`config.mk`:
```
export PLATFORM = ihp-sg13g2
export DESIGN_NAME = pwm_multichannel
export DESIGN_NICKNAME = d
export VERILOG_FILES = /design/src/rtl/pwm_pkg.sv /design/src/rtl/pwm_timebase.sv /design/src/rtl/pwm_multichannel.sv
export SDC_FILE = /design/constraint.sdc
export NUM_CORES = 1
export LEC_CHECK = 0
export ABC_AREA = 1
export BUFFER_PORTS_ARGS = -buffer_cell sg13g2_buf_2
export CAP_MARGIN = 30
export CORE_ASPECT_RATIO = 0.75
export CORE_UTILIZATION = 25
export CTS_BUF_LIST = sg13g2_buf_4
export DETAILED_ROUTE_END_ITERATION = 7
export PLACE_DENSITY = 0.45
export SYNTH_ARGS = -nofsm -noshare
export SYNTH_HDL_FRONTEND = slang
export SYNTH_SLANG_ARGS = --single-unit
```
`constraint.sdc`:
```
create_clock -name clk -period 2.46 [get_ports clk]
set_input_delay 0.369 -clock clk [delete_from_list [all_inputs] [get_ports clk]]
set_output_delay 0.369 -clock clk [all_outputs]
set_load 0.02 [all_outputs]
```
`src/rtl/pwm_pkg.sv`:
```
// Shared types and default widths for the multichannel PWM peripheral.
package pwm_pkg;

  localparam int DEF_NUM_CH = 16;
  localparam int DEF_CNT_W  = 8;
  localparam int DEF_PRE_W  = 8;

  typedef enum logic {
    MODE_EDGE   = 1'b0,
    MODE_CENTER = 1'b1
  } pwm_mode_e;

  typedef enum logic {
    DIR_UP   = 1'b0,
    DIR_DOWN = 1'b1
  } dir_e;

endpackage

```
`src/rtl/pwm_timebase.sv`:
```
// Shared prescaled timebase: edge/center counter, period shadowing and boundary pulse.
module pwm_timebase
  import pwm_pkg::*;
#(
  parameter int CNT_W = DEF_CNT_W,
  parameter int PRE_W = DEF_PRE_W
) (
  input  logic             clk,
  input  logic             rst,
  input  logic             center_mode,
  input  logic [PRE_W-1:0] prescale,
  input  logic             period_wr,
  input  logic [CNT_W-1:0] period_data,
  output logic [CNT_W-1:0] cnt,
  output logic             boundary,
  output logic             period_tick
);

  logic [PRE_W-1:0] pre_cnt, pre_next;
  logic [CNT_W-1:0] cnt_next;
  logic [CNT_W-1:0] p_stg, p_act;
  dir_e             dir, dir_next;
  pwm_mode_e        mode_act;
  logic             tick;

  always_comb begin
    tick     = (pre_cnt == prescale);
    pre_next = (pre_cnt >= prescale) ? '0 : pre_cnt + 1'b1;
    cnt_next = cnt;
    dir_next = dir;
    if (tick) begin
      if (mode_act == MODE_EDGE) begin
        cnt_next = (cnt >= p_act) ? '0 : cnt + 1'b1;
        dir_next = DIR_UP;
      end else if (dir == DIR_UP) begin
        if (cnt >= p_act) begin
          // A zero period parks the counter at 0 instead of turning round.
          if (p_act == '0) begin
            cnt_next = '0;
          end else begin
            cnt_next = p_act - 1'b1;
            dir_next = DIR_DOWN;
          end
        end else begin
          cnt_next = cnt + 1'b1;
        end
      end else begin
        cnt_next = (cnt == '0) ? '0 : cnt - 1'b1;
      end
    end
    boundary = tick && (cnt_next == '0);
    if (boundary) dir_next = DIR_UP;
  end

  always_ff @(posedge clk) begin
    if (rst) begin
      pre_cnt     <= '0;
      cnt         <= '0;
      dir         <= DIR_UP;
      p_stg       <= '0;
      p_act       <= '0;
      mode_act    <= MODE_EDGE;
      period_tick <= 1'b0;
    end else begin
      pre_cnt     <= pre_next;
      cnt         <= cnt_next;
      dir         <= dir_next;
      period_tick <= boundary;
      if (boundary) begin
        p_act    <= p_stg;
        mode_act <= pwm_mode_e'(center_mode);
      end
      if (period_wr) p_stg <= period_data;
    end
  end

endmodule

```
`src/rtl/pwm_multichannel.sv`:
```
// NUM_CH PWM outputs from one shared timebase with double-buffered per-channel duty.
module pwm_multichannel
  import pwm_pkg::*;
#(
  parameter int NUM_CH = DEF_NUM_CH,
  parameter int CNT_W  = DEF_CNT_W,
  parameter int PRE_W  = DEF_PRE_W,
  parameter int CH_W   = $clog2(NUM_CH)
) (
  input  logic              clk,
  input  logic              rst,
  input  logic [NUM_CH-1:0] en_out,
  input  logic [NUM_CH-1:0] en_pwm,
  input  logic              center_mode,
  input  logic [PRE_W-1:0]  prescale,
  input  logic              period_wr,
  input  logic [CNT_W-1:0]  period_data,
  input  logic              duty_wr,
  input  logic [CH_W-1:0]   duty_ch,
  input  logic [CNT_W-1:0]  duty_data,
  output logic [NUM_CH-1:0] out,
  output logic              period_tick
);

  logic [CNT_W-1:0] cnt;
  logic             boundary;

  pwm_timebase #(
    .CNT_W(CNT_W),
    .PRE_W(PRE_W)
  ) u_timebase (
    .clk        (clk),
    .rst        (rst),
    .center_mode(center_mode),
    .prescale   (prescale),
    .period_wr  (period_wr),
    .period_data(period_data),
    .cnt        (cnt),
    .boundary   (boundary),
    .period_tick(period_tick)
  );

  // Channel selects beyond NUM_CH match no slice, so such writes are dropped.
  for (genvar g = 0; g < NUM_CH; g++) begin : g_ch
    logic [CNT_W-1:0] duty_stg, duty_act;
    logic             out_q;

    always_ff @(posedge clk) begin
      if (rst) begin
        duty_stg <= '0;
        duty_act <= '0;
        out_q    <= 1'b0;
      end else begin
        if (duty_wr && (duty_ch == CH_W'(g))) duty_stg <= duty_data;
        if (boundary) duty_act <= duty_stg;
        out_q <= en_out[g] & (~en_pwm[g] | (cnt < duty_act));
      end
    end

    assign out[g] = out_q;
  end

endmodule

```
==> results of run 1 <==
## tightest hold or removal path: cells and delay by family
kind,cells,cell delay (ns)
buffers and inverters,2,0.09
and+or+nand+nor,1,0.04
## registers in the layout, indices dropped and copies added (netlist names)
| register | cells |
|---|---|
| g_ch.duty_act | 128 |
| g_ch.duty_stg | 128 |
| g_ch.out_q | 16 |
| u_timebase.cnt | 8 |
| u_timebase.p_act | 8 |
| u_timebase.p_stg | 8 |
| u_timebase.pre_cnt | 8 |
| u_timebase.dir | 1 |
| u_timebase.mode_act | 1 |
| u_timebase.period_tick | 1 |
## layer usage
metal   track usage [%]  wire, um
Metal4         0.009027      1024
Metal2            14.37     34760
Metal3            10.93     31950
Metal5                0         0
## power by group
part	internal, mW	total [mW]	switching, mW
Clock	1.25	2.61	1.36
Combinational	0.124	0.400	0.276
Sequential	6.81	6.84	0.0221
## layout by cell type (no fill, tap or decap), types with 107 or more instances in the layout
cell        n
tiehi     307
buf_2     107
inv_1     256
nand2_1   240
nand4_1   138
o21ai_1   230
buf_1     217
dfrbpq_1  304
nand3_1   154
a21oi_1   178
## metrics by stage
stage / instance area, um2 / TNS (ns) / hold WS (ns) / power (mW)
floorplan: 30880 / 0 / 0.2593 / 7.141
global placement: 32260 / 0 / 0.2752 / 7.301
detailed placement: 32270 / -0.07138 / 0.2785 / 7.304
CTS: 33660 / 0 / 0.001685 / 9.885
global route: 34040 / 0 / 0.003033 / 10.19
finish: 34040 / 0 / 0.07683 / 9.850
## layout make-up
| cell class | instances | area share (%) |
|---|---|---|
| tie cells | 307 | 6.546 |
| clock inverters | 29 | 0.5171 |
| repair buffers | 382 | 10.83 |
| flip-flops and latches | 307 | 44.20 |
| clock buffers | 81 | 3.454 |
| inverters | 239 | 3.843 |
| multi-input cells | 1152 | 30.61 |
## worst paths after layout
| path | startpoint | endpoint | slack [ns] |
|---|---|---|---|
| setup / recovery | u_timebase.cnt[4] | g_ch[6].duty_act[4] | 0.21 |
| hold / removal | en_out[0] | g_ch[0].out_q | 0.08 |
| hold reg to reg | u_timebase.pre_cnt[0] | u_timebase.pre_cnt[0] | 0.29 |
| setup reg to reg | u_timebase.cnt[4] | g_ch[6].duty_act[4] | 0.21 |
## Yosys cell counts, types with 13 or more instances
cell and instances:
a21oi_1 178, a22oi_1 73, buf_1 120, buf_4 21, buf_8 24, dfrbpq_1 307, inv_1 235, nand2_1 240
nand2_2 13, nand3_1 154, nand4_1 138, nor2_1 55, nor2b_1 13, nor3_1 21, o21ai_1 230
## what timing repair did
action / in CTS / in global routing
endpoints found under the hold margin: 2 / 17
hold buffers: 2 / 20
gates resized for setup: 1 / 4
setup endpoints to repair: 20 / 25
setup buffers: 0 / 6
## logic make-up after synthesis
logic type | Yosys count
simple gates | 659
compound gates | 490
buf+inv | 416
flops | 307
xor+xnor | 3
other cells | 1
==> metrics.yaml, run 1 <==
grt_use_total_pct: 6.253
slowest_stage: "dfrbpq_1"
slew_viol_final: 0
cp.arrival_ns: 2.58
fin_crit_ns: 2.252
cp_data_required_time_ns: 2.79
power.density_mw_per_mm2: 289.4
num_rows: 77
synth-compound-area-share_pct: 16.10
cp_top_family: "buffers and inverters"
synth_xor_area_share_pct: 0.1520
nWellTaps: 0
numPortBuffers: 81
start_util_pct: 25.23
insertion_delay_ns: 0.47
place.gp.congestion: 0.4487
fin_worst_skew_ns: 0.02917
synth_largest_area_cell: "dfrbpq_1"
maxSlewHeadroom_pct: 82.46
nNetsFinal: 2531
multi_input_comb_area_mm2: 0.01042
cp.depth: 17
ys_warn_count: 1
crit_buf_inv: 8
synthSimpleGateAreaFrac_pct: 20.09
reg2regPathDepth: 17
area_growth_pct: 18.76
dp_hpwl_um: 51490
setup_slack_ns: 0.2077
synth_area_mm2: 0.02866
detail-route-antenna-nets: 0
first_pass_iters: 4
maxCapViolCount: 0
synth_area_per_cell_um2: 15.28
pin_count: 82
synth_mux_area_share_pct: 0
synth-seq-area-share_pct: 52.48
cts.sinks: 307
worstMarginPinSlew_ns: 0.4397
worstSetupEndpointType: "flop"
placed_cells: 2359
routed_wirelength_um: 67740
place_ws_ns: -0.02335
coreArea_mm2: 0.1136
regArea_mm2: 0.01505
cts_tree: "done"
yosys-top-cells-area: "dfrbpq_1, o21ai_1, nand2_1"
synth_comb_area_leader: "simple AND/OR/NAND/NOR gates"
crit_path_max_fanout: 8
fp.dieH_um: 328.2
overflow: 0
wire_per_inst_um: 27.13
critical-path-max-stage-delay_ns: 0.34
num_vias: 13988
clk_pin_slew_ns: 0.05
synth_top_area_share_pct: 52.48
finalHoldViolCount: 0
hold_path_depth: 3
max_freq_mhz: 444.0
finalNonFillerCells: 2497
path_class: "flop to flop"
hp-class: "input pin to flop"
grt_max_degree: 17
p_leak_nw: 5060
synth_seq_cells: 307
setup_viol_count_final: 0
ys.flop_type: "dfrbpq_1"
clock_path_buffers: 3
drv_fanout: 1
worstPathCellList: "inv_1 > buf_1 > buf_1 > a21oi_1 > o21ai_1 > a21oi_1 > nand2_1 > nand2_1 > nor2_2 > buf_8 > nand2_2 > buf_2 > buf_8 > buf_2 > buf_8 > nand3_1 > nand2_1"
via_per_inst: 5.602
max-vdd-ir-drop_uv: 16320
route.detailed.drc: 0
timing.final.crit_share_pct: 91.56
numCtsBuffers: 77
violations: "fanout limit"
syn_inst: 1876
rsz0062_at_grt: "false"
die-width_um: 426.0
cts-root-buf: "buf_4"
num_antenna_cells: 0
dr.first_iter.drc_count: 606
antenna_found_initial: 0
grt_first_pass_wirelength_um: 102200
status: "finished with violations"
utilization_pct: 29.97
ys_types: 31
fill_cells: 7783
cts.htree.levels: 4
dieArea_mm2: 0.1398
critPathLaunchType: "flop"
first_global_vias: 14344
layout-drive-gt1-share_pct: 10.61
Power figures use the tool's default switching activity.
==> inputs of run 2 (changes only) <==
- GPL_TIMING_DRIVEN: unset -> 0
==> metrics.yaml, run 2 (synthesis gave the netlist of run 1 again) <==
num_rows: 77
overflow: 0
worstMarginPinSlew_ns: 0.6034
detail-route-antenna-nets: 0
status: "finished with violations"
p_comb_share_pct: 4.4
p_leak_nw: 5038
first_pass_iters: 5
place.gp.congestion: 0.4499
grt_use_total_pct: 7.771
grt_max_degree: 17
pin_count: 82
drv_fanout: 1
dr.first_iter.drc_count: 796
reg_top3: "g_ch.duty_act x128, g_ch.duty_stg x128, g_ch.out_q x16"
clockPowerShare_pct: 26.8
hold_end: "g_ch[6].out_q"
wire_per_inst_um: 33.39
hold_ws_ns: 0.06632
hp-class: "input pin to flop"
critPathLaunchType: "flop"
seqPwrFrac_pct: 68.9
nWellTaps: 0
fin_worst_skew_ns: 0.02749
area_growth_pct: 21.42
clk_pin_slew_ns: 0.05
p_total_mw: 9.926
cp.arrival_ns: 2.65
dp_hpwl_um: 66340
cp_data_required_time_ns: 2.80
numPortBuffers: 71
hold_path_depth: 3
grt_first_pass_wirelength_um: 119400
place_ws_ns: -0.8707
insertion_delay_ns: 0.47
numCtsBuffers: 78
die-width_um: 426.0
cts.sinks: 307
p_int_mw: 8.190
slew_viol_final: 0
max_freq_mhz: 432.4
antenna_found_initial: 1
cts_tree: "done"
num_vias: 14781
finalNonFillerCells: 2540
fill_cells: 7701
layout-drive-gt1-share_pct: 12.83
first_global_vias: 14721
worstReg2RegStart: "u_timebase.cnt[7]"
fp.dieH_um: 328.2
via_per_inst: 5.819
timing.final.crit_share_pct: 94.02
num_antenna_cells: 0
maxCapViolCount: 0
routed_wirelength_um: 84810
maxSlewHeadroom_pct: 75.94
setup_viol_count_final: 0
cts.htree.levels: 4
finalHoldViolCount: 0
worstHoldStart: "en_out[6]"
violations: "fanout limit"
setup_slack_ns: 0.1471
path_class: "flop to flop"
nNetsFinal: 2577
final_area_mm2: 0.03480
final_cell_mix: "tiehi, dfrbpq_1, inv_1"
start_util_pct: 25.23
power.density_mw_per_mm2: 285.2
regToRegSetupSlack_ns: 0.15
placed_cells: 2397
dieArea_mm2: 0.1398
max-vdd-ir-drop_uv: 4488
final_common_cell: "tiehi"
cts-root-buf: "buf_4"
fin_crit_ns: 2.313
worstSetupEndpointType: "flop"
route.detailed.drc: 0
clock_path_buffers: 3
crit_path_max_fanout: 8
timing.rr.end: "g_ch[0].duty_act[7]"
coreArea_mm2: 0.1136
swShare_pct: 17.43
p_switching_mw: 1.730
reg2regPathDepth: 14
place_area_mm2: 0.03257
[run 2: per-layer routing]
layer / vias to the layer above / wire length [um] / track usage (%)
Metal5: - / 14 / 0
Metal3: 349 / 40760 / 13.74
Metal4: 2 / 2578 / 0.1625
Metal2: 6817 / 41460 / 17.50
Metal1: 7613 / - / -
[run 2: timing repair]
| action | 4_1_cts | 5_1_grt |
|---|---|---|
| resized for setup | 58 | 53 |
| setup endpoints to repair | 151 | 134 |
| hold endpoints to repair | 3 | 14 |
| setup buffers | 2 | 16 |
| hold buffers | 3 | 17 |
| pin swaps | 3 | 12 |
[run 2: power by group through the flow]
stage	clock, mW	sequential, mW	combinational (mW)
6_report	2.66	6.84	0.434
3_5_place_dp	0	6.93	0.405
5_1_grt	2.92	6.83	0.489
3_3_place_gp	0	6.92	0.372
4_1_cts	2.69	6.83	0.409
2_1_floorplan	0	6.92	0.225
[run 2: critical path, cell delays in order, from the launching register on]
cell	delay, ns
dfrbpq_1	0.20
buf_1	0.15
buf_1	0.40
xnor2_1	0.17
a22oi_1	0.12
o21ai_1	0.11
a21oi_1	0.10
nand2_2	0.07
nor2b_2	0.13
buf_4	0.16
buf_8	0.11
buf_4	0.12
buf_2	0.15
nand4_1	0.13
nand2_1	0.06
[run 2: cell type report]
class	count	area (um2)	area share [%]
flip-flops and latches	307	15050	43.24
multi-input cells	1152	10470	30.10
repair buffers	252	2488	7.148
tie cells	307	2228	6.403
plain buffers	175	1887	5.423
inverters	239	1328	3.817
clock buffers	81	1176	3.379
clock inverters	27	172.4	0.4953
[run 2: through the flow]
step | utilization, % | setup TNS [ns]
global route | 30.64 | -0.2484
detailed placement | 28.68 | -100.83
finish | 30.64 | 0
floorplan | - | 0
global placement | 27.76 | -0.01434
CTS | 30.08 | 0
[run 2: how the worst max path moves through the flow]
stage | to | slack [ns] | from | cells past startpoint
3_5_place_dp | g_ch[1].duty_act[7] | -0.87 | u_timebase.cnt[2] | 26
5_1_grt | g_ch[9].duty_act[3] | -0.02 | u_timebase.cnt[0] | 23
3_3_place_gp | g_ch[2].duty_act[7] | -0.01 | u_timebase.cnt[5] | 15
2_1_floorplan | g_ch[3].duty_act[0] | 0.64 | prescale[2] | 18
4_1_cts | g_ch[7].duty_act[6] | 0.004 | u_timebase.pre_cnt[0] | 21
6_report | g_ch[0].duty_act[7] | 0.15 | u_timebase.cnt[7] | 14
